Note: the PDK is modified. The flow below ran on IHP SG13G2 with a modified .lib file, in which the cells' delays, pin capacitances and power were randomly rescaled. The results are therefore not those of the original IHP SG13G2. The other PDK files (.lef, .gds, wire RC) are unchanged.

--- src/rtl/axis_meter_pkg.sv ---
// Shared types and helpers for the AXI-Stream keep/byte meter.
// Contents:
//   KEEP_MAX_W / BYTES_MAX_W : widest supported keep (1024-bit data) and its count width
//   keep_bw()                : width of a byte count for a given keep width
//   keep_popcount()          : number of set keep bits
//   keep_is_sparse()         : keep nonzero with more than one run of ones
//   stage1_t                 : registered per-beat result
//   meter_state_e            : packet tracking state
package axis_meter_pkg;

    localparam int unsigned KEEP_MAX_W  = 128;
    localparam int unsigned BYTES_MAX_W = 8;

    function automatic int unsigned keep_bw(input int unsigned keep_w);
        return $clog2(keep_w + 1);
    endfunction

    function automatic logic [BYTES_MAX_W-1:0] keep_popcount(input logic [KEEP_MAX_W-1:0] keep);
        logic [BYTES_MAX_W-1:0] n;
        n = '0;
        for (int unsigned i = 0; i < KEEP_MAX_W; i++) begin
            n = n + BYTES_MAX_W'(keep[i]);
        end
        return n;
    endfunction

    // Counts rising edges of the keep vector (with an implicit 0 below bit 0);
    // more than one rising edge means the ones are not a single run.
    function automatic logic keep_is_sparse(input logic [KEEP_MAX_W-1:0] keep);
        int unsigned runs;
        logic        prev;
        runs = 0;
        prev = 1'b0;
        for (int unsigned i = 0; i < KEEP_MAX_W; i++) begin
            if (keep[i] && !prev) begin
                runs = runs + 1;
            end
            prev = keep[i];
        end
        return (runs > 1);
    endfunction

    typedef struct packed {
        logic [BYTES_MAX_W-1:0] bytes;
        logic                   sparse;
        logic                   last;
        logic                   valid;
    } stage1_t;

    typedef enum logic {
        ST_IDLE   = 1'b0,
        ST_IN_PKT = 1'b1
    } meter_state_e;

endpackage

--- src/rtl/axis_keep_byte_meter_keep_stats.sv ---
// keep_stats: combinational byte count and sparse flag for one keep vector.
// Ports:
//   i_keep   in  KEEP_W  keep vector
//   o_bytes  out BW      number of set keep bits
//   o_sparse out 1       keep nonzero and not one contiguous run
module keep_stats
    import axis_meter_pkg::*;
#(
    parameter  int unsigned KEEP_W = 4,
    localparam int unsigned BW     = keep_bw(KEEP_W)
) (
    input  logic [KEEP_W-1:0] i_keep,
    output logic [BW-1:0]     o_bytes,
    output logic              o_sparse
);

    logic [KEEP_MAX_W-1:0] w_keep_ext;

    assign w_keep_ext = KEEP_MAX_W'(i_keep);
    assign o_bytes    = BW'(keep_popcount(w_keep_ext));
    assign o_sparse   = keep_is_sparse(w_keep_ext);

endmodule

--- src/rtl/axis_keep_byte_meter.sv ---
// axis_keep_byte_meter: passive AXI-Stream snooper reporting per-beat byte
// counts, per-packet byte/flit totals with sparse/overflow flags, and running
// byte/packet totals.
// Ports:
//   clk, aresetn                         clock, async active-low reset
//   snoop_tvalid/tready/tkeep/tlast      observed bus (never driven)
//   clear                                sync clear of totals and packet in progress
//   beat_bytes, beat_valid               per-beat count, one cycle after acceptance
//   pkt_bytes, pkt_flits, pkt_valid,
//   pkt_sparse, pkt_overflow             completed packet, two cycles after tlast
//   total_bytes, total_pkts              wrapping running totals
module axis_keep_byte_meter
    import axis_meter_pkg::*;
#(
    parameter  int unsigned TDATA_WIDTH = 32,
    parameter  int unsigned TKEEP_WIDTH = TDATA_WIDTH / 8,
    parameter  int unsigned LEN_WIDTH   = 16,
    parameter  int unsigned CNT_WIDTH   = 32,
    localparam int unsigned BW          = keep_bw(TKEEP_WIDTH)
) (
    input  logic                   clk,
    input  logic                   aresetn,
    input  logic                   snoop_tvalid,
    input  logic                   snoop_tready,
    input  logic [TKEEP_WIDTH-1:0] snoop_tkeep,
    input  logic                   snoop_tlast,
    input  logic                   clear,
    output logic [BW-1:0]          beat_bytes,
    output logic                   beat_valid,
    output logic [LEN_WIDTH-1:0]   pkt_bytes,
    output logic [LEN_WIDTH-1:0]   pkt_flits,
    output logic                   pkt_valid,
    output logic                   pkt_sparse,
    output logic                   pkt_overflow,
    output logic [CNT_WIDTH-1:0]   total_bytes,
    output logic [CNT_WIDTH-1:0]   total_pkts
);

    if (TDATA_WIDTH < 8 || TDATA_WIDTH > 1024 || (TDATA_WIDTH % 8) != 0 ||
        TKEEP_WIDTH != TDATA_WIDTH / 8) begin : g_bad_width
        $error("axis_keep_byte_meter: unsupported TDATA_WIDTH/TKEEP_WIDTH");
    end

    // Byte sum is wide enough for a saturated accumulator plus a full beat.
    localparam int unsigned SW = ((LEN_WIDTH > BYTES_MAX_W) ? LEN_WIDTH : BYTES_MAX_W) + 1;

    logic [BW-1:0]        w_bytes;
    logic                 w_sparse;
    logic                 w_capture;
    stage1_t              r_s1;

    meter_state_e         r_state;
    meter_state_e         w_state_nxt;

    logic [LEN_WIDTH-1:0] r_acc_bytes;
    logic [LEN_WIDTH-1:0] r_acc_flits;
    logic                 r_acc_sparse;
    logic                 r_acc_ovf;

    logic [LEN_WIDTH-1:0] w_base_bytes;
    logic [LEN_WIDTH-1:0] w_base_flits;
    logic                 w_base_sparse;
    logic                 w_base_ovf;
    logic [SW-1:0]        w_sum_bytes;
    logic [LEN_WIDTH:0]   w_sum_flits;
    logic                 w_sat_bytes;
    logic                 w_sat_flits;
    logic [LEN_WIDTH-1:0] w_nxt_bytes;
    logic [LEN_WIDTH-1:0] w_nxt_flits;
    logic                 w_nxt_sparse;
    logic                 w_nxt_ovf;

    logic [LEN_WIDTH-1:0] r_pkt_bytes;
    logic [LEN_WIDTH-1:0] r_pkt_flits;
    logic                 r_pkt_valid;
    logic                 r_pkt_sparse;
    logic                 r_pkt_ovf;
    logic [CNT_WIDTH-1:0] r_total_bytes;
    logic [CNT_WIDTH-1:0] r_total_pkts;

    keep_stats #(
        .KEEP_W (TKEEP_WIDTH)
    ) u_keep_stats (
        .i_keep   (snoop_tkeep),
        .o_bytes  (w_bytes),
        .o_sparse (w_sparse)
    );

    // A beat accepted while clear is high is dropped.
    assign w_capture = snoop_tvalid && snoop_tready && !clear;

    // Stage 1: payload only loads on a captured beat so beat_bytes holds.
    always_ff @(posedge clk or negedge aresetn) begin
        if (!aresetn) begin
            r_s1 <= '0;
        end else begin
            r_s1.valid <= w_capture;
            if (w_capture) begin
                r_s1.bytes  <= BYTES_MAX_W'(w_bytes);
                r_s1.sparse <= w_sparse;
                r_s1.last   <= snoop_tlast;
            end
        end
    end

    // In IDLE the accumulator base is zero, so a beat directly following a
    // completion starts the new packet from its own values with no bubble.
    always_comb begin
        w_state_nxt   = r_state;
        w_base_bytes  = '0;
        w_base_flits  = '0;
        w_base_sparse = 1'b0;
        w_base_ovf    = 1'b0;
        if (r_state == ST_IN_PKT) begin
            w_base_bytes  = r_acc_bytes;
            w_base_flits  = r_acc_flits;
            w_base_sparse = r_acc_sparse;
            w_base_ovf    = r_acc_ovf;
        end
        w_sum_bytes  = SW'(w_base_bytes) + SW'(r_s1.bytes);
        w_sum_flits  = {1'b0, w_base_flits} + {{LEN_WIDTH{1'b0}}, 1'b1};
        w_sat_bytes  = |(w_sum_bytes >> LEN_WIDTH);
        w_sat_flits  = w_sum_flits[LEN_WIDTH];
        w_nxt_bytes  = w_sat_bytes ? '1 : w_sum_bytes[LEN_WIDTH-1:0];
        w_nxt_flits  = w_sat_flits ? '1 : w_sum_flits[LEN_WIDTH-1:0];
        w_nxt_sparse = w_base_sparse | r_s1.sparse;
        w_nxt_ovf    = w_base_ovf | w_sat_bytes | w_sat_flits;

        if (clear) begin
            w_state_nxt = ST_IDLE;
        end else if (r_s1.valid) begin
            w_state_nxt = r_s1.last ? ST_IDLE : ST_IN_PKT;
        end
    end

    always_ff @(posedge clk or negedge aresetn) begin
        if (!aresetn) begin
            r_state <= ST_IDLE;
        end else begin
            r_state <= w_state_nxt;
        end
    end

    // Stage 2: accumulate, complete, and update totals. clear beats completion.
    always_ff @(posedge clk or negedge aresetn) begin
        if (!aresetn) begin
            r_acc_bytes   <= '0;
            r_acc_flits   <= '0;
            r_acc_sparse  <= 1'b0;
            r_acc_ovf     <= 1'b0;
            r_pkt_bytes   <= '0;
            r_pkt_flits   <= '0;
            r_pkt_valid   <= 1'b0;
            r_pkt_sparse  <= 1'b0;
            r_pkt_ovf     <= 1'b0;
            r_total_bytes <= '0;
            r_total_pkts  <= '0;
        end else begin
            r_pkt_valid <= 1'b0;
            if (clear) begin
                r_acc_bytes   <= '0;
                r_acc_flits   <= '0;
                r_acc_sparse  <= 1'b0;
                r_acc_ovf     <= 1'b0;
                r_total_bytes <= '0;
                r_total_pkts  <= '0;
            end else if (r_s1.valid) begin
                if (r_s1.last) begin
                    r_pkt_bytes   <= w_nxt_bytes;
                    r_pkt_flits   <= w_nxt_flits;
                    r_pkt_sparse  <= w_nxt_sparse;
                    r_pkt_ovf     <= w_nxt_ovf;
                    r_pkt_valid   <= 1'b1;
                    r_total_bytes <= r_total_bytes + CNT_WIDTH'(w_nxt_bytes);
                    r_total_pkts  <= r_total_pkts + 1'b1;
                    r_acc_bytes   <= '0;
                    r_acc_flits   <= '0;
                    r_acc_sparse  <= 1'b0;
                    r_acc_ovf     <= 1'b0;
                end else begin
                    r_acc_bytes   <= w_nxt_bytes;
                    r_acc_flits   <= w_nxt_flits;
                    r_acc_sparse  <= w_nxt_sparse;
                    r_acc_ovf     <= w_nxt_ovf;
                end
            end
        end
    end

    assign beat_bytes   = BW'(r_s1.bytes);
    assign beat_valid   = r_s1.valid;
    assign pkt_bytes    = r_pkt_bytes;
    assign pkt_flits    = r_pkt_flits;
    assign pkt_valid    = r_pkt_valid;
    assign pkt_sparse   = r_pkt_sparse;
    assign pkt_overflow = r_pkt_ovf;
    assign total_bytes  = r_total_bytes;
    assign total_pkts   = r_total_pkts;

endmodule

--- config.mk ---
export PLATFORM = ihp-sg13g2
export DESIGN_NAME = axis_keep_byte_meter
export DESIGN_NICKNAME = d
export VERILOG_FILES = /design/src/rtl/axis_meter_pkg.sv /design/src/rtl/axis_keep_byte_meter_keep_stats.sv /design/src/rtl/axis_keep_byte_meter.sv
export SDC_FILE = /design/constraint.sdc
export NUM_CORES = 1
export LEC_CHECK = 0
export BUFFER_PORTS_ARGS = -buffer_cell sg13g2_buf_2
export CORE_MARGIN = 35
export CORE_UTILIZATION = 35
export CTS_CLUSTER_DIAMETER = 100
export DETAILED_ROUTE_END_ITERATION = 7
export LIB_FILES = /design/modified/sg13g2_stdcell_typ_1p20V_25C.lib
export REMOVE_ABC_BUFFERS = 1
export SYNTH_ARGS = -nofsm -noshare
export SYNTH_HDL_FRONTEND = slang
export SYNTH_HIERARCHICAL = 1
export SYNTH_SLANG_ARGS = --single-unit
export TNS_END_PERCENT = 10
--- constraint.sdc ---
create_clock -name clk -period 1.9 [get_ports clk]
set_input_delay 0.19 -clock clk [delete_from_list [all_inputs] [get_ports clk]]
set_output_delay 0.19 -clock clk [all_outputs]
set_load 0.1 [all_outputs]
--- ihp-sg13g2_excerpts/config.mk ---
# From ihp-sg13g2/config.mk (excerpt)
# The design's config.mk overrides what is set with ?=.
export DONT_USE_CELLS += \
sg13g2_lgcp_1 \
sg13g2_sighold \
sg13g2_slgcp_1 \
sg13g2_dfrbp_2
export MIN_ROUTING_LAYER    ?= Metal2
export MAX_ROUTING_LAYER    ?= Metal5
--- ihp-sg13g2_excerpts/tech.lef ---
# From ihp-sg13g2/lef/sg13g2_tech.lef (excerpt)
LAYER Metal1
  TYPE ROUTING ;
  DIRECTION HORIZONTAL ;
  PITCH 0.42 ;
  WIDTH 0.16 ;
END Metal1
LAYER Metal2
  TYPE ROUTING ;
  DIRECTION VERTICAL ;
  PITCH 0.48 ;
  WIDTH 0.20 ;
END Metal2
LAYER Metal3
  TYPE ROUTING ;
  DIRECTION HORIZONTAL ;
  PITCH 0.42 ;
  WIDTH 0.20 ;
END Metal3
LAYER Metal4
  TYPE ROUTING ;
  DIRECTION VERTICAL ;
  PITCH 0.48 ;
  WIDTH 0.20 ;
END Metal4
LAYER Metal5
  TYPE ROUTING ;
  DIRECTION HORIZONTAL ;
  PITCH 0.42 ;
  WIDTH 0.20 ;
END Metal5
# From ihp-sg13g2/lef/sg13g2_stdcell.lef (excerpt)
SITE CoreSite
  CLASS CORE ;
  SIZE 0.48 BY 3.78 ;
END CoreSite
--- ihp-sg13g2_excerpts/setRC.tcl ---
# From ihp-sg13g2/setRC.tcl (excerpt)
# kohm/um and pF/um, for estimates until the routed wires are extracted.
set_layer_rc -layer Metal2 -resistance 2.53519E-03 -capacitance 1.69121E-04
set_layer_rc -layer Metal3 -resistance 1.54329E-03 -capacitance 1.82832E-04
set_layer_rc -layer Metal4 -resistance 6.31424E-04 -capacitance 1.66454E-04
set_layer_rc -layer Metal5 -resistance 6.84051E-04 -capacitance 8.57431E-05
set_wire_rc -signal -resistance 2.07259E-03 -capacitance 1.73072E-04
set_wire_rc -clock -resistance 2.48603E-03 -capacitance 1.44812E-04
--- ihp-sg13g2_excerpts/modified/cells.lib ---
/* Modified .lib (not the original IHP SG13G2 values) */
/* An excerpt, not the whole library; the values are the modified ones that the flow read. Cells:
   for some kinds of gate, the type with the most total area after synthesis of the first run. It
   also covers part of the worst setup path after synthesis of the first run. Some of that path's
   arcs have their delay table, with only the index points near the path's slews and loads. Where
   several tables fit an arc's edges, the slowest sets its delay; tables that set no delay on this
   path are left out. Further tables are examples, with their first few index points only. Other
   cells, attributes and tables are omitted. */
/* /design/modified/sg13g2_stdcell_typ_1p20V_25C.lib (modified) */
library (sg13g2_stdcell_typ_1p20V_25C) {
  delay_model : table_lookup;
  capacitive_load_unit (1,pf);
  leakage_power_unit : "1pW";
  time_unit : "1ns";
  voltage_unit : "1V";
  input_threshold_pct_fall : 50;
  input_threshold_pct_rise : 50;
  nom_voltage : 1.2;
  output_threshold_pct_fall : 50;
  output_threshold_pct_rise : 50;
  slew_lower_threshold_pct_fall : 20;
  slew_lower_threshold_pct_rise : 20;
  slew_upper_threshold_pct_fall : 80;
  slew_upper_threshold_pct_rise : 80;
  power_lut_template (POWER_7x7ds1) {
    variable_1 : input_transition_time;
    variable_2 : total_output_net_capacitance;
  }
  lu_table_template (TIMING_DELAY_7x7ds1) {
    variable_1 : input_net_transition;
    variable_2 : total_output_net_capacitance;
  }
  power_lut_template (passive_POWER_7x1ds1) {
    variable_1 : input_transition_time;
  }
  cell (sg13g2_a21oi_1) {
    area : 9.072;
    cell_leakage_power : 98.4502;
    pin (Y) {
      direction : "output";
      function : "!((A1*A2)+B1)";
      max_capacitance : 0.3;
      timing () {
        related_pin : "A1";
        timing_sense : negative_unate;
        timing_type : combinational;
        cell_rise (TIMING_DELAY_7x7ds1) {
          index_1 ("0.0186, 0.0966");
          index_2 ("0.001, 0.0234, 0.039");
          values ( \
            "0.0389355, 0.148323, 0.223051", \
            "0.0602977, 0.175264, 0.250344" \
          );
        }
      }
    }
    pin (A1) {
      direction : "input";
      capacitance : 0.00289336;
    }
    pin (A2) {
      direction : "input";
      capacitance : 0.00292751;
    }
    pin (B1) {
      direction : "input";
      capacitance : 0.00276316;
    }
  }
  cell (sg13g2_and2_1) {
    area : 9.072;
    cell_leakage_power : 145.867;
    pin (X) {
      direction : "output";
      function : "(A*B)";
      max_capacitance : 0.3;
    }
    pin (A) {
      direction : "input";
      capacitance : 0.0020849;
    }
    pin (B) {
      direction : "input";
      capacitance : 0.00207962;
    }
  }
  cell (sg13g2_and4_1) {
    area : 14.5152;
    pin (X) {
      direction : "output";
      function : "(A*B*C*D)";
      max_capacitance : 0.3;
      timing () {
        related_pin : "D";
        timing_sense : positive_unate;
        timing_type : combinational;
        cell_rise (TIMING_DELAY_7x7ds1) {
          index_1 ("0.0966, 0.174, 0.3294");
          index_2 ("0.001, 0.0234");
          values ( \
            "0.194438, 0.290984", \
            "0.218251, 0.31601", \
            "0.25486, 0.355764" \
          );
        }
      }
    }
    pin (A) {
      direction : "input";
      capacitance : 0.00194321;
    }
    pin (B) {
      direction : "input";
      capacitance : 0.00204655;
    }
    pin (C) {
      direction : "input";
      capacitance : 0.00204278;
    }
    pin (D) {
      direction : "input";
      capacitance : 0.0020493;
    }
  }
  cell (sg13g2_buf_1) {
    area : 7.2576;
    cell_leakage_power : 116.936;
    pin (X) {
      direction : "output";
      function : "A";
      max_capacitance : 0.3;
    }
    pin (A) {
      direction : "input";
      capacitance : 0.00178808;
    }
  }
  cell (sg13g2_buf_2) {
    area : 9.072;
    pin (X) {
      direction : "output";
      function : "A";
      max_capacitance : 0.6;
      timing () {
        related_pin : "A";
        timing_sense : positive_unate;
        timing_type : combinational;
        cell_rise (TIMING_DELAY_7x7ds1) {
          index_1 ("0.0186, 0.0966, 0.174");
          index_2 ("0.001, 0.0468");
          values ( \
            "0.0364444, 0.0820313", \
            "0.0607805, 0.10707", \
            "0.0765265, 0.123779" \
          );
        }
      }
    }
    pin (A) {
      direction : "input";
      capacitance : 0.00206922;
    }
  }
  cell (sg13g2_dfrbpq_1) {
    area : 48.9888;
    cell_leakage_power : 484.99;
    pin (Q) {
      direction : "output";
      function : "IQ";
      max_capacitance : 0.3;
      timing () {
        related_pin : "CLK";
        timing_sense : non_unate;
        timing_type : rising_edge;
        cell_rise (TIMING_DELAY_7x7ds1) {
          index_1 ("0.0186, 0.0966");
          index_2 ("0.108, 0.18");
          values ( \
            "0.392404, 0.563696", \
            "0.42507, 0.596471" \
          );
        }
      }
    }
    pin (CLK) {
      direction : "input";
      capacitance : 0.00265889;
      internal_power () {
        rise_power (passive_POWER_7x1ds1) {
          index_1 ("0.0186, 0.0966");
          values ( \
            "0.0079537, 0.00767556" \
          );
        }
      }
    }
    pin (D) {
      direction : "input";
      capacitance : 0.00136284;
    }
    pin (RESET_B) {
      direction : "input";
      capacitance : 0.00488319;
    }
    ff (IQ,IQN) {
      clear : "RESET_B'";
      clocked_on : "CLK";
      next_state : "D";
    }
  }
  cell (sg13g2_inv_1) {
    area : 5.4432;
    cell_leakage_power : 59.853;
    pin (Y) {
      direction : "output";
      function : "!(A)";
      max_capacitance : 0.3;
      timing () {
        related_pin : "A";
        timing_sense : negative_unate;
        timing_type : combinational;
        cell_rise (TIMING_DELAY_7x7ds1) {
          index_1 ("0.0186, 0.0966, 0.174");
          index_2 ("0.001, 0.0234, 0.039");
          values ( \
            "0.0213873, 0.0882928, 0.133262", \
            "0.0414267, 0.132474, 0.179236", \
            "0.0514377, 0.167471, 0.219686" \
          );
        }
      }
    }
    pin (A) {
      direction : "input";
      capacitance : 0.00312552;
    }
  }
  cell (sg13g2_mux2_1) {
    area : 18.144;
    cell_leakage_power : 310.387;
    pin (X) {
      direction : "output";
      function : "(!S*A0)+(S*A1)";
      max_capacitance : 0.3;
      timing () {
        related_pin : "A0";
        timing_sense : positive_unate;
        timing_type : combinational;
        cell_rise (TIMING_DELAY_7x7ds1) {
          index_1 ("0.0186, 0.0966");
          index_2 ("0.001, 0.0234");
          values ( \
            "0.0536561, 0.101618", \
            "0.0777754, 0.125964" \
          );
        }
      }
    }
    pin (A0) {
      direction : "input";
      capacitance : 0.00272494;
    }
    pin (A1) {
      direction : "input";
      capacitance : 0.00282692;
    }
    pin (S) {
      direction : "input";
      capacitance : 0.0049493;
    }
  }
  cell (sg13g2_nand2_1) {
    area : 7.2576;
    cell_leakage_power : 101.557;
    pin (Y) {
      direction : "output";
      function : "!(A*B)";
      max_capacitance : 0.3;
      internal_power () {
        related_pin : "B";
        rise_power (POWER_7x7ds1) {
          index_1 ("0.0186, 0.0966");
          index_2 ("0.001, 0.0234, 0.039");
          values ( \
            "0.00203324, 0.00218702, 0.0021613", \
            "0.00187423, 0.00204513, 0.00205055" \
          );
        }
      }
    }
    pin (A) {
      direction : "input";
      capacitance : 0.00314566;
    }
    pin (B) {
      direction : "input";
      capacitance : 0.00324615;
    }
  }
  cell (sg13g2_nand4_1) {
    area : 10.8864;
    pin (Y) {
      direction : "output";
      function : "!(A*B*C*D)";
      max_capacitance : 0.3;
      timing () {
        related_pin : "D";
        timing_sense : negative_unate;
        timing_type : combinational;
        cell_fall (TIMING_DELAY_7x7ds1) {
          index_1 ("0.0186, 0.0966, 0.174");
          index_2 ("0.001, 0.0234");
          values ( \
            "0.0771494, 0.242628", \
            "0.101178, 0.269686", \
            "0.117645, 0.291495" \
          );
        }
      }
    }
    pin (A) {
      direction : "input";
      capacitance : 0.00312942;
    }
    pin (B) {
      direction : "input";
      capacitance : 0.00328127;
    }
    pin (C) {
      direction : "input";
      capacitance : 0.00330169;
    }
    pin (D) {
      direction : "input";
      capacitance : 0.00326928;
    }
  }
  cell (sg13g2_nor2_1) {
    area : 7.2576;
    cell_leakage_power : 73.8019;
    pin (Y) {
      direction : "output";
      function : "!(A+B)";
      max_capacitance : 0.3;
    }
    pin (A) {
      direction : "input";
      capacitance : 0.00261498;
    }
    pin (B) {
      direction : "input";
      capacitance : 0.00251039;
    }
  }
  cell (sg13g2_nor4_2) {
    area : 21.7728;
    pin (Y) {
      direction : "output";
      function : "!(A+B+C+D)";
      max_capacitance : 0.6;
      timing () {
        related_pin : "D";
        timing_sense : negative_unate;
        timing_type : combinational;
        cell_rise (TIMING_DELAY_7x7ds1) {
          index_1 ("0.0186, 0.0966, 0.174");
          index_2 ("0.001, 0.0468");
          values ( \
            "0.0597753, 0.326317", \
            "0.0830757, 0.35091", \
            "0.100234, 0.377123" \
          );
        }
      }
    }
    pin (A) {
      direction : "input";
      capacitance : 0.00495264;
    }
    pin (B) {
      direction : "input";
      capacitance : 0.00491676;
    }
    pin (C) {
      direction : "input";
      capacitance : 0.00487797;
    }
    pin (D) {
      direction : "input";
      capacitance : 0.00475921;
    }
  }
  cell (sg13g2_o21ai_1) {
    area : 9.072;
    cell_leakage_power : 149.435;
    pin (Y) {
      direction : "output";
      function : "!((A1+A2)*B1)";
      max_capacitance : 0.3;
      timing () {
        related_pin : "A1";
        timing_sense : negative_unate;
        timing_type : combinational;
        cell_rise (TIMING_DELAY_7x7ds1) {
          index_1 ("0.0186, 0.0966, 0.174");
          index_2 ("0.001, 0.0234, 0.039");
          values ( \
            "0.0461206, 0.154303, 0.228379", \
            "0.0657903, 0.176662, 0.250934", \
            "0.07858, 0.195798, 0.270341" \
          );
        }
      }
      internal_power () {
        related_pin : "B1";
        rise_power (POWER_7x7ds1) {
          index_1 ("0.0186, 0.0966, 0.174");
          index_2 ("0.001, 0.0234, 0.039");
          values ( \
            "0.00110473, 0.00143974, 0.00143476", \
            "0.00100468, 0.00128577, 0.00131119", \
            "0.00110141, 0.00119141, 0.00128036" \
          );
        }
      }
    }
    pin (A1) {
      direction : "input";
      capacitance : 0.0028321;
    }
    pin (A2) {
      direction : "input";
      capacitance : 0.0028061;
    }
    pin (B1) {
      direction : "input";
      capacitance : 0.00269609;
    }
  }
  cell (sg13g2_or4_1) {
    area : 14.5152;
    cell_leakage_power : 106.734;
    pin (X) {
      direction : "output";
      function : "(A+B+C+D)";
      max_capacitance : 0.3;
      timing () {
        related_pin : "D";
        timing_sense : positive_unate;
        timing_type : combinational;
        cell_fall (TIMING_DELAY_7x7ds1) {
          index_1 ("0.0186, 0.0966, 0.174, 0.3294");
          index_2 ("0.001, 0.0234, 0.039");
          values ( \
            "0.108352, 0.175128, 0.207388", \
            "0.128264, 0.195312, 0.227279", \
            "0.146722, 0.214078, 0.24628", \
            "0.176151, 0.244717, 0.27714" \
          );
        }
      }
    }
    pin (A) {
      direction : "input";
      capacitance : 0.0020444;
    }
    pin (B) {
      direction : "input";
      capacitance : 0.00197275;
    }
    pin (C) {
      direction : "input";
      capacitance : 0.00194687;
    }
    pin (D) {
      direction : "input";
      capacitance : 0.00188201;
    }
  }
  cell (sg13g2_xnor2_1) {
    area : 14.5152;
    cell_leakage_power : 297.994;
    pin (Y) {
      direction : "output";
      function : "!(A^B)";
      max_capacitance : 0.3;
    }
    pin (A) {
      direction : "input";
      capacitance : 0.00427256;
    }
    pin (B) {
      direction : "input";
      capacitance : 0.00386712;
    }
  }
  cell (sg13g2_xor2_1) {
    area : 14.5152;
    pin (X) {
      direction : "output";
      function : "(A^B)";
      max_capacitance : 0.3;
      timing () {
        related_pin : "B";
        timing_sense : positive_unate;
        timing_type : combinational;
        when : "!A";
        cell_fall (TIMING_DELAY_7x7ds1) {
          index_1 ("0.0186, 0.0966, 0.174");
          index_2 ("0.001, 0.0234, 0.039");
          values ( \
            "0.0817741, 0.143295, 0.178838", \
            "0.1133, 0.176279, 0.212126", \
            "0.134767, 0.199332, 0.235608" \
          );
        }
      }
    }
    pin (A) {
      direction : "input";
      capacitance : 0.00436641;
    }
    pin (B) {
      direction : "input";
      capacitance : 0.00390306;
    }
  }
}
The following results are with the modified .lib, not the original.
# --- Cells and area after synthesis of the first run, for the excerpt's cell types ---
synth_cell_usage:
  columns: ["cell_type", "n", "area_um2"]
  rows:
  - ["dfrbpq_1", 140, 6858.4]
  - ["nand2_1", 117, 849.1]
  - ["o21ai_1", 93, 843.7]
  - ["xnor2_1", 53, 769.3]
  - ["nor2_1", 94, 682.2]
  - ["buf_1", 86, 624.2]
  - ["a21oi_1", 45, 408.2]
  - ["xor2_1", 23, 333.8]
  - ["mux2_1", 18, 326.6]
  - ["inv_1", 51, 277.6]
  - ["and2_1", 23, 208.7]
  - ["nand4_1", 19, 206.8]
  - ["or4_1", 12, 174.2]
  - ["and4_1", 8, 116.1]
  - ["buf_2", 10, 90.7]
  - ["nor4_2", 2, 43.5]
  - ["other types (19)", 178, 1990.1]
  - ["all cells", 972, 14803.3]

# --- Worst setup path after synthesis of the first run, arc by arc ---
# Ideal clock, no wire load.
synth_launch:
  path_kind: "register to register"
  launch_clock_arrival_ns: 0.0000
synth_arcs:
  columns: ["cell_type", "arc", "edge_in_out", "input_transition_ns", "load_pF", "arc_delay_ns"]
  rows:
  - ["dfrbpq_1", "CLK -> Q", "rise -> rise", 0.0000, 0.1146, 0.4003]
  - ["nand4_1", "B -> Y", "rise -> fall", 0.4031, 0.0042, 0.1725]
  - ["or4_1", "D -> X", "fall -> fall", 0.1239, 0.0109, 0.1644]
  - ["nor4_2", "D -> Y", "fall -> rise", 0.0521, 0.0094, 0.1188]
  - ["nand4_1", "D -> Y", "rise -> fall", 0.1393, 0.0081, 0.1646]
  - ["or4_1", "D -> X", "fall -> fall", 0.1656, 0.0028, 0.1501]
  - ["buf_4", "A -> X", "fall -> fall", 0.0331, 0.0133, 0.0507]
  - ["nor4_2", "D -> Y", "fall -> rise", 0.0168, 0.0094, 0.1082]
  - ["nand4_1", "D -> Y", "rise -> fall", 0.1383, 0.0109, 0.1861]
  - ["nor3_2", "C -> Y", "fall -> rise", 0.1923, 0.0127, 0.1403]
  - ["and4_1", "D -> X", "rise -> rise", 0.1321, 0.0021, 0.2101]
  - ["buf_2", "A -> X", "rise -> rise", 0.0532, 0.0128, 0.0590]
  - ["nand4_1", "D -> Y", "rise -> fall", 0.0254, 0.0056, 0.1135]
  - ["or2_1", "B -> X", "fall -> fall", 0.1428, 0.0038, 0.1078]
  - ["xor2_1", "B -> X", "fall -> fall", 0.0259, 0.0047, 0.0949]
  - ["nor2_2", "B -> Y", "fall -> rise", 0.0914, 0.0014, 0.0494]
synth_path_end:
  t_arrival_ns: 2.2907
  required_ns: 1.7958
  setup_slack_ns: -0.4950

The following results are with the modified .lib, not the original.
==> results of run 1 <==
stage by stage:
step	hold WS [ns]	setup TNS [ns]	area, µm²
finish	0.107	-0.603	18600
global route	0.0607	-5.63	18600
CTS	0.0831	0	18100
detailed placement	0.226	-1.24	16400
global placement	0.224	-0.469	16400
floorplan	0.218	-46.56	14000
kinds of logic (layout without fill, tap and decap cells):
kind of cell              count (synthesis)  after routing  synth area share (%)
and+or+nand+nor                         406            406                  24.4
muxes                                    18             18                  2.21
xor gates and xnor gates                 76             76                  7.45
DFF                                     140            140                  46.3
buffers and inverters                   153            466                  7.54
AOI/OAI and AO/OA                       179            179                  12.0
state kept, by name, indices dropped and copies added (netlist names):
name,count
r_state,1
beat_valid,1
pkt_overflow,1
beat_bytes,3
pkt_bytes,16
r_acc_sparse,1
r_acc_bytes,16
pkt_valid,1
r_acc_flits,16
r_acc_ovf,1
total_bytes,32
pkt_flits,16
r_s1,2
pkt_sparse,1
total_pkts,32
synth_stat cells, types with 6 or more instances:
| cell type | n | area [µm²] |
|---|---|---|
| dfrbpq_1 | 140 | 6860 |
| nand2_1 | 117 | 849 |
| nor2_1 | 94 | 682 |
| o21ai_1 | 93 | 844 |
| buf_1 | 86 | 624 |
| xnor2_1 | 53 | 769 |
| inv_1 | 51 | 278 |
| a21oi_1 | 45 | 408 |
| nand3_1 | 30 | 272 |
| and2_1 | 23 | 209 |
| nor3_1 | 23 | 209 |
| xor2_1 | 23 | 334 |
| nand4_1 | 19 | 207 |
| mux2_1 | 18 | 327 |
| a21o_1 | 17 | 216 |
| nor2b_1 | 17 | 154 |
| a221oi_1 | 15 | 218 |
| or4_1 | 12 | 174 |
| and3_1 | 11 | 140 |
| buf_2 | 10 | 90.7 |
| or2_1 | 10 | 90.7 |
| a22oi_1 | 9 | 97.6 |
| nand2b_1 | 9 | 81.6 |
| and4_1 | 8 | 116 |
| or3_1 | 8 | 102 |
| nand3b_1 | 7 | 88.9 |
| nor4_1 | 6 | 65.3 |
cell type report:
type	count	area, µm²
flip-flops and latches	140	6870
multi-input cells	679	6890
fillers	2492	22600
inverters	51	278
repair buffers	354	2870
clock buffers	61	1680
final timing paths:
| kind | startpoint | slack (ns) | to | depth (start not counted) |
|---|---|---|---|---|
| setup reg to reg | r_acc_flits[1]$_DFFE_PN0P_ | -0.05 | pkt_flits[1]$_DFFE_PN0P_ | 14 |
| max in group asynchronous | aresetn | 1.29 | pkt_flits[7]$_DFFE_PN0P_ | 4 |
| min in group asynchronous | aresetn | 0.15 | total_pkts[18]$_DFFE_PN0P_ | 1 |
| hold / removal | clear | 0.11 | total_bytes[13]$_DFFE_PN0P_ | 2 |
| setup / recovery | r_acc_flits[1]$_DFFE_PN0P_ | -0.05 | pkt_flits[1]$_DFFE_PN0P_ | 14 |
| hold reg to reg | pkt_flits[11]$_DFFE_PN0P_ | 0.23 | pkt_flits[11]$_DFFE_PN0P_ | 2 |
what timing repair did:
item	CTS	global route
setup endpoints to repair	41	56
setup buffers	5	46
hold buffers	0	0
pin swaps	10	35
gates resized for setup	2	34
metal layers:
layer | global-route usage, % | wire (µm)
Metal2 | 14.2 | 18500
Metal3 | 9.05 | 14700
Metal4 | 0 | 750
Metal5 | 0 | 0
report_power, final:
part	total (mW)	internal [mW]	switching [mW]
sequential	2.98	2.95	0.0272
combinational	0.515	0.115	0.400
clock	3.46	2.47	0.989
total	6.95	5.53	1.42
==> metrics.md, run 1 <==
| Metric | Value |
|---|---|
| Status | `complete, but fails checks` |
| Failing checks | `fanout limit, setup timing` |
| WS Path Type | `flop to flop` |
| Setup WS pre-CTS | `-0.0682 ns` |
| Vias in the first global route | `7490` |
| DP Cell Count | `1173` |
| Die Ht | `276 µm` |
| Clock Path Buffers | `3` |
| Seq/Total Area, Yosys | `between 40% and 50%` |
| Ant. Diodes | `0` |
| Final period demand of the worst path | `roughly 2 ns` |
| Core Util, Final | `a little under half` |
| First-pass GRT wire length | `a little over 50 mm` |
| Net count reported at finish | `between 1000 and 1500` |
| Final ANT Viol Nets | `0` |
| GRT Total Usage | `roughly 5.7%` |
| Fin worst setup slack | `-0.0456 ns` |
| Die Wd | `276 µm` |
| CP cell instances | `and4_1 > and2_1 > and2_1 > and2_1 > and4_1 > and2_2 > nand2_2 > nor3_2 > and4_1 > buf_1 > and3_1 > buf_2 > a21oi_1 > o21ai_1` |
| Distinct cells, synth | `35` |
| Synthesized area | `approximately 15000 µm²` |
| Antenna violations before repair | `0` |
| Cell Rows | `53` |
| Total grt overflow | `0` |
| Average wire per standard cell | `~26 µm` |
| Syn-to-layout area delta | `25.6%` |
| Max-fanout violation count | `1` |
| DP HPWL | `around 26 mm` |
| Number of port buffers | `approximately 110` |
| VDD IR-drop max | `approximately 0.013 V` |
| Final Setup Violations | `26` |
| Clk pin slew, worst setup/hold paths | `0.02 ns` |
| Clock Root Buffer | `buf_8` |
| CTS Sinks | `140` |
| Total routed wirelength | `roughly 34 mm` |
| Leak | `approximately 1500 nW` |
| Die area | `76000 µm²` |
| Initial core utilization | `36.0%` |
| Max Cap Viol | `0` |
| Slew margin rel. | `between 80% and 90%` |
| GPL Wtd Cong | `just under 0.5` |
| Clock skew | `approximately 0.014 ns` |
| Commonest cells after routing, fill and taps aside | `buf_1 (209), buf_2 (141), dfrbpq_1 (136), nand2_1 (116)` |
| CTS tree | `built` |
| Pwr Density | `roughly 370 nW/µm²` |
| Actual slew at the worst max-slew pin | `around 0.33 ns` |
| Worst path top cell family by delay | `simple AND/OR/NAND/NOR gates` |
| Cells after synthesis | `972` |
| Via/cell ratio | `around 5.9` |
| Unrepaired setup endpoints after global routing | `true` |
| N_taps | `0` |
| DR iter-0 viols | `between 300 and 400` |
| Worst Path Arrival | `between 2 and 2.5 ns` |
| Area of the core | `between 40000 and 50000 µm²` |
| DR vias | `approximately 7500` |
| Post-synth top flop | `dfrbpq_1` |
| Synth warn | `4` |
| Cts bufs inserted | `49` |
| Final cell count without fillers | `about 1300` |
| Avg Cell Area, Syn | `between 15 and 20 µm²` |
| H-tree levels | `5` |
| Max FO, Critical Path | `5` |
| Fin crit share | `102%` |
| Min-delay worst type | `primary input to flop` |
| CP max stage delay | `roughly 0.2 ns` |
| CP Capture Type | `flop` |
| First-pass detailed-route iteration total | `4` |
| Worst path buffer plus inverter count | `2` |
| Fmax | `slightly above 500 MHz` |
| Crit path max-delay cell type | `and4_1` |
| Clock Latency Late Sink | `about 0.21 ns` |
| Yosys reg bits | `140` |
| Largest net degree at the start of global routing | `17` |
| Slew Limit Fails | `0` |
| CP startpoint kind | `flop` |
| DR DRC count | `0` |
| Total power | `roughly 7.0 mW` |
| Commonest non-fill, non-tap cell in the layout | `buf_1` |
| Layout cell share with drive strength beyond 1 | `a little under a fifth` |
| Req. time, crit path | `roughly 2.0 ns` |
| Ports | `roughly 110` |
| Final hold vios | `0` |
Note: power is estimated with default switching activity, not from simulation.
==> run 2: changes to the inputs <==
--- a/config.mk
+++ b/config.mk
@@ -7,11 +7,13 @@
 export LEC_CHECK = 0
 export BUFFER_PORTS_ARGS = -buffer_cell sg13g2_buf_2
 export CORE_MARGIN = 35
-export CORE_UTILIZATION = 35
+export CORE_UTILIZATION = 49
 export CTS_CLUSTER_DIAMETER = 100
 export DETAILED_ROUTE_END_ITERATION = 7
 export LIB_FILES = /design/modified/sg13g2_stdcell_typ_1p20V_25C.lib
+export PLACE_DENSITY = 0.73
 export REMOVE_ABC_BUFFERS = 1
+export SKIP_CTS_REPAIR_TIMING = 1
 export SYNTH_ARGS = -nofsm -noshare
 export SYNTH_HDL_FRONTEND = slang
 export SYNTH_HIERARCHICAL = 1
The following results are with the modified .lib, not the original.
==> metrics.md, run 2 (synthesis gave the netlist of run 1 again) <==
| Metric | Value |
|---|---|
| Metal2 WL | `17.4 mm (was 18.5 mm)` |
| Layout cell share with drive strength beyond 1 | `19.3% (was 18.4%)` |
| Antenna violations before repair | `0 (unchanged)` |
| Pwr Density | `375 nW/µm² (was 374 nW/µm²)` |
| Final period demand of the worst path | `1.90 ns (was 1.95 ns)` |
| DR iter-0 viols | `383 (was 311)` |
| Failing checks | `fanout limit, setup timing (unchanged)` |
| Slew margin rel. | `89.5% (was 86.8%)` |
| Die Wd | `244 µm (was 276 µm)` |
| Final cell count without fillers | `1267 (was 1285)` |
| WS Path Type | `flop to flop (unchanged)` |
| DR DRC count | `0 (unchanged)` |
| Average wire per standard cell | `25.4 µm (was 26.4 µm)` |
| Total grt overflow | `0 (unchanged)` |
| CP startpoint kind | `flop (unchanged)` |
| Fin crit share | `100% (was 102%)` |
| Ant. Diodes | `0 (unchanged)` |
| Clock Latency Late Sink | `0.21 ns (about the same)` |
| Register area | `6870 µm² (about the same)` |
| Multi-input logic area | `6960 µm² (was 6890 µm²)` |
| Min-delay worst type | `primary input to asynchronous set/reset pin (was primary input to flop)` |
| Max FO, Critical Path | `2 (was 5)` |
| Fmax | `525 MHz (was 514 MHz)` |
| DP Cell Count | `1170 (was 1173)` |
| Number of port buffers | `112 (unchanged)` |
| Fin worst setup slack | `-0.00319 ns (was -0.0456 ns)` |
| Setup WS pre-CTS | `-0.0507 ns (was -0.0682 ns)` |
| Die Ht | `244 µm (was 276 µm)` |
| Clk pin slew, worst setup/hold paths | `0.02 ns (about the same)` |
| Net count reported at finish | `1267 (was 1285)` |
| GPL Wtd Cong | `0.504 (was 0.495)` |
| H-tree levels | `5 (unchanged)` |
| Ports | `113 (unchanged)` |
| Worst Path Arrival | `2.01 ns (was 2.04 ns)` |
| Largest net degree at the start of global routing | `17 (unchanged)` |
| GRT Total Usage | `6.99% (was 5.70%)` |
| DP HPWL | `24.5 mm (was 26.3 mm)` |
| Clock skew | `0.0172 ns (was 0.0138 ns)` |
| Actual slew at the worst max-slew pin | `0.264 ns (was 0.332 ns)` |
| Final hold vios | `0 (unchanged)` |
| CTS Sinks | `140 (unchanged)` |
| First-pass GRT wire length | `48.7 mm (was 51.0 mm)` |
| Total routed wirelength | `32.2 mm (was 34.0 mm)` |
| Die area | `59400 µm² (was 76000 µm²)` |
| Vias in the first global route | `7467 (was 7490)` |
| Commonest non-fill, non-tap cell in the layout | `buf_1 (unchanged)` |
| Clock Path Buffers | `3 (unchanged)` |
| Max Cap Viol | `0 (unchanged)` |
| Clock Root Buffer | `buf_8 (unchanged)` |
| CTS tree | `built (unchanged)` |
| CP Capture Type | `flop (unchanged)` |
| DR vias | `7493 (was 7531)` |
| Final Setup Violations | `2 (was 26)` |
| Initial core utilization | `50.1% (was 36.0%)` |
| Commonest cells after routing, fill and taps aside | `buf_1 (192), buf_2 (140), dfrbpq_1 (134), nand2_1 (115) (was buf_1 (209), buf_2 (141), dfrbpq_1 (136), nand2_1 (116))` |
| Area of the core | `29600 µm² (was 41200 µm²)` |
| Req. time, crit path | `2.01 ns (was 2.00 ns)` |
| Cts bufs inserted | `49 (unchanged)` |
| Slew Limit Fails | `0 (unchanged)` |
| Syn-to-layout area delta | `25.2% (was 25.6%)` |
| Max-fanout violation count | `1 (unchanged)` |
| Status | `complete, but fails checks (unchanged)` |
| Fillers | `1525 (was 2492)` |
| Cell Rows | `45 (was 53)` |
| Via/cell ratio | `5.91 (was 5.86)` |
| Leak | `786 nW (was 1450 nW)` |
| N_taps | `0 (unchanged)` |
| First-pass detailed-route iteration total | `4 (unchanged)` |
| Metal4 wire len | `864 µm (was 750 µm)` |
| Unrepaired setup endpoints after global routing | `true (unchanged)` |
| VDD IR-drop max | `0.0141 V (was 0.0127 V)` |
| Final ANT Viol Nets | `0 (unchanged)` |
| Metal3 wire len | `13.9 mm (was 14.7 mm)` |
run 2: changes by cell type in the layout (fill, tap and decap cells not counted), moves of 2 or more:
cell	previous run	this run
nor4_2	3	5
nor3_1	20	15
nor4_1	5	3
dfrbpq_1	136	134
dfrbpq_2	4	6
buf_1	209	192
nor3_2	7	12
run 2: stage by stage:
step | cell area [µm²] | utilization (%) | hold slack, ns | setup TNS (ns) | total power [mW]
after floorplan | 14000 | - | 0.218 | -46.56 | 3.30
after global placement | 16400 | 55.4 | 0.223 | -0.0273 | 3.49
after detailed placement | 16400 | 55.4 | 0.225 | -0.234 | 3.50
after CTS | 18000 | 61.1 | 0.119 | -0.283 | 6.96
after global routing | 18500 | 62.7 | 0.106 | -1.74 | 7.16
final | 18500 | 62.7 | 0.140 | -0.00575 | 6.95
run 2: cell type report:
type                            instances  area share [%]
Clock buffer                           61            9.05
Inverter                               51            1.50
Multi-Input combinational cell        679            37.6
Sequential cell                       140            37.1
Timing Repair Buffer                  336            14.8
run 2: power by group:
group / switching [mW] / internal, mW
clock: 0.985 / 2.47
sequential: 0.0290 / 2.95
combinational: 0.398 / 0.117
total: 1.41 / 5.54
run 2: critical path, cell delays in order (launching register included):
cell	delay (ns)
dfrbpq_1	0.15
nand4_1	0.14
or4_1	0.16
nor4_2	0.11
nand4_1	0.12
or4_1	0.16
nor4_2	0.15
nand4_1	0.10
buf_2	0.07
nor3_2	0.07
and4_1	0.21
buf_2	0.06
and2_2	0.12
nand2_2	0.05
xor2_1	0.09
nor2_1	0.05
run 2: per-layer routing:
layer   part of all wire, %  track usage [%]
Metal5                0.034                0
Metal4                  2.7                0
Metal3                   43             11.1
Metal2                   54             17.5
run 2: worst paths after layout:
check | slack, ns | end | from | depth (start not counted)
min in group clk | 0.16 | r_s1[1]$_DFFE_PN0P_ | snoop_tlast | 2
max in group asynchronous | 1.26 | pkt_flits[12]$_DFFE_PN0P_ | aresetn | 5
worst min register to register | 0.23 | pkt_bytes[1]$_DFFE_PN0P_ | pkt_bytes[1]$_DFFE_PN0P_ | 2
worst min-delay path | 0.14 | total_pkts[15]$_DFFE_PN0P_ | aresetn | 1
worst max-delay path | -0.003 | total_pkts[29]$_DFFE_PN0P_ | total_pkts[3]$_DFFE_PN0P_ | 15
worst max register to register | -0.003 | total_pkts[29]$_DFFE_PN0P_ | total_pkts[3]$_DFFE_PN0P_ | 15
==> run 3: changes to the inputs <==
--- a/config.mk
+++ b/config.mk
@@ -6,7 +6,6 @@
 export NUM_CORES = 1
 export LEC_CHECK = 0
 export BUFFER_PORTS_ARGS = -buffer_cell sg13g2_buf_2
-export CORE_MARGIN = 35
 export CORE_UTILIZATION = 49
 export CTS_CLUSTER_DIAMETER = 100
 export DETAILED_ROUTE_END_ITERATION = 7
The following results are with the modified .lib, not the original.
==> metrics.md, run 3 (synthesis gave the netlist of run 1 again) <==
| Metric | Value |
|---|---|
| Status | `complete, but fails checks (unchanged)` |
| Failing checks | `fanout limit (was fanout limit, setup timing)` |
| Hold Crit Endpoint | `r_s1[1]$_DFFE_PN0P_` |
| CP startpoint kind | `flop (unchanged)` |
| Clock Latency Late Sink | `0.21 ns (about the same)` |
| Final period demand of the worst path | `1.88 ns (was 1.90 ns)` |
| Net count reported at finish | `1266 (was 1267)` |
| Ports | `113 (unchanged)` |
| Final hold vios | `0 (unchanged)` |
| Pwr Density | `372 nW/µm² (was 375 nW/µm²)` |
| DP HPWL | `22.7 mm (was 24.5 mm)` |
| DR DRC count | `0 (unchanged)` |
| Clock Path Buffers | `3 (unchanged)` |
| Leak | `772 nW (was 786 nW)` |
| Clk pin slew, worst setup/hold paths | `0.02 ns (about the same)` |
| Hold Path Depth | `2` |
| Fmax | `532 MHz (was 525 MHz)` |
| Min-delay worst type | `primary input to flop (was primary input to asynchronous set/reset pin)` |
| Clock Root Buffer | `buf_8 (unchanged)` |
| Layout cell share with drive strength beyond 1 | `20.4% (was 19.3%)` |
| Initial core utilization | `50.2% (was 50.1%)` |
| Register area | `6870 µm² (about the same)` |
| Slew margin rel. | `88.6% (was 89.5%)` |
| Die Ht | `209 µm (was 244 µm)` |
| Hold_sp | `snoop_tlast` |
| Final TNS setup | `0 ns (was -0.00575 ns)` |
| Final Setup Violations | `0 (was 2)` |
| Final cell count without fillers | `1266 (was 1267)` |
| Max Cap Viol | `0 (unchanged)` |
| Area of the core | `29500 µm² (was 29600 µm²)` |
| DR iter-0 viols | `399 (was 383)` |
| Multi-input logic area | `7000 µm² (was 6960 µm²)` |
| Largest net degree at the start of global routing | `17 (unchanged)` |
| Commonest non-fill, non-tap cell in the layout | `buf_1 (unchanged)` |
| Max FO, Critical Path | `3 (was 2)` |
| Average wire per standard cell | `24.1 µm (was 25.4 µm)` |
| First-pass detailed-route iteration total | `4 (unchanged)` |
| Fillers | `1544 (was 1525)` |
| Vias in the first global route | `7261 (was 7467)` |
| Final Cell Area | `18600 µm² (was 18500 µm²)` |
| Unrepaired setup endpoints after global routing | `true (unchanged)` |
| R2r setup slk | `0.02 ns (was -0.003 ns)` |
| CTS tree | `built (unchanged)` |
| Metal2 WL | `16.4 mm (was 17.4 mm)` |
| Final ANT Viol Nets | `0 (unchanged)` |
| Metal4 wire len | `854 µm (was 864 µm)` |
| Fin crit share | `98.9% (was 100%)` |
| Ant. Diodes | `0 (unchanged)` |
| Actual slew at the worst max-slew pin | `0.285 ns (was 0.264 ns)` |
| Syn-to-layout area delta | `25.7% (was 25.2%)` |
| Max-fanout violation count | `1 (unchanged)` |
| Worst Path Arrival | `1.98 ns (was 2.01 ns)` |
| Antenna violations before repair | `0 (unchanged)` |
| Cts bufs inserted | `49 (unchanged)` |
| VDD IR-drop max | `0.00428 V (was 0.0141 V)` |
| Worst hold margin | `0.128 ns (was 0.140 ns)` |
| H-tree levels | `5 (unchanged)` |
| Setup WS pre-CTS | `-0.0748 ns (was -0.0507 ns)` |
| Commonest cells after routing, fill and taps aside | `buf_1 (183), buf_2 (144), dfrbpq_1 (133), nand2_1 (115), o21ai_1 (93) (was buf_1 (192), buf_2 (140), dfrbpq_1 (134), nand2_1 (115))` |
| Total grt overflow | `0 (unchanged)` |
| Die area | `43600 µm² (was 59400 µm²)` |
| Clock skew | `0.00455 ns (was 0.0172 ns)` |
| Core Util, Final | `63.1% (was 62.7%)` |
| Via/cell ratio | `5.90 (was 5.91)` |
| Cell Rows | `45 (unchanged)` |
| Fin worst setup slack | `0.0210 ns (was -0.00319 ns)` |
| Number of port buffers | `112 (unchanged)` |
| R2r worst-path depth | `19 (was 15)` |
| Slew Limit Fails | `0 (unchanged)` |
| DR vias | `7467 (was 7493)` |
| WS Path Type | `flop to flop (unchanged)` |
| Total power | `6.93 mW (was 6.95 mW)` |
| GPL Wtd Cong | `0.501 (was 0.504)` |
| Req. time, crit path | `2.00 ns (was 2.01 ns)` |
| Reg2reg end | `total_bytes[13]$_DFFE_PN0P_ (was total_pkts[29]$_DFFE_PN0P_)` |
| CTS Sinks | `140 (unchanged)` |
| CP Capture Type | `flop (unchanged)` |
| Placement Cell Area | `16300 µm² (was 16400 µm²)` |
| DP Cell Count | `1164 (was 1170)` |
| First-pass GRT wire length | `46.5 mm (was 48.7 mm)` |
| N_taps | `0 (unchanged)` |
| Total routed wirelength | `30.5 mm (was 32.2 mm)` |
| Metal3 wire len | `13.3 mm (was 13.9 mm)` |
| RR Startpoint | `r_acc_bytes[7]$_DFFE_PN0P_ (was total_pkts[3]$_DFFE_PN0P_)` |
| GRT Total Usage | `8.92% (was 6.99%)` |
| Die Wd | `209 µm (was 244 µm)` |
## run 3: cell types whose count changed in the layout (fill, tap and decap cells not counted), sizes merged
| cell | previous run | this run |
|---|---|---|
| buf | 397 | 396 |
## run 3: worst max path at each step
stage | endpoint | slack (ns) | depth (start not counted) | startpoint
2_1_floorplan | total_bytes[28]$_DFFE_PN0P_ | -1.0 | 13 | beat_bytes[0]$_DFFE_PN0P_
3_3_place_gp | total_bytes[31]$_DFFE_PN0P_ | -0.09 | 17 | r_acc_bytes[0]$_DFFE_PN0P_
6_report | total_bytes[13]$_DFFE_PN0P_ | 0.02 | 19 | r_acc_bytes[7]$_DFFE_PN0P_
3_5_place_dp | total_pkts[31]$_DFFE_PN0P_ | -0.07 | 14 | total_pkts[3]$_DFFE_PN0P_
5_1_grt | total_pkts[31]$_DFFE_PN0P_ | -0.15 | 16 | total_pkts[0]$_DFFE_PN0P_
4_1_cts | total_pkts[31]$_DFFE_PN0P_ | -0.07 | 14 | total_pkts[3]$_DFFE_PN0P_
## run 3: layout make-up
type / count / area share, %
clock buffers: 61 / 9.02
inverters: 51 / 1.49
multi-input cells: 679 / 37.6
flip-flops and latches: 140 / 36.9
repair buffers: 335 / 15.0
## run 3: critical path: stages (launching register included)
cell      delay, ns
dfrbpq_1       0.16
nand3_1        0.15
buf_1          0.07
or3_1          0.14
nor3_1         0.14
a221oi_1       0.08
buf_1          0.06
buf_1          0.04
buf_1          0.04
nor2b_1        0.07
nor3_2         0.10
buf_1          0.07
nor2b_1        0.04
a221oi_1       0.12
buf_2          0.08
nand3_1        0.09
buf_1          0.06
a21o_1         0.11
a21o_1         0.11
a21oi_2        0.05
## run 3: where the power goes
part	switching (mW)	internal [mW]	total [mW]
clock network	0.963	2.47	3.43
registers	0.0297	2.95	2.98
logic	0.395	0.124	0.519
## run 3: metal layers
metal,part of all wire [%],track usage (%),vias to the layer above
Metal1,-,-,3939
Metal2,54,22.3,3372
Metal3,43,14.2,156
Metal4,2.8,0.131,0
Metal5,0,0,-
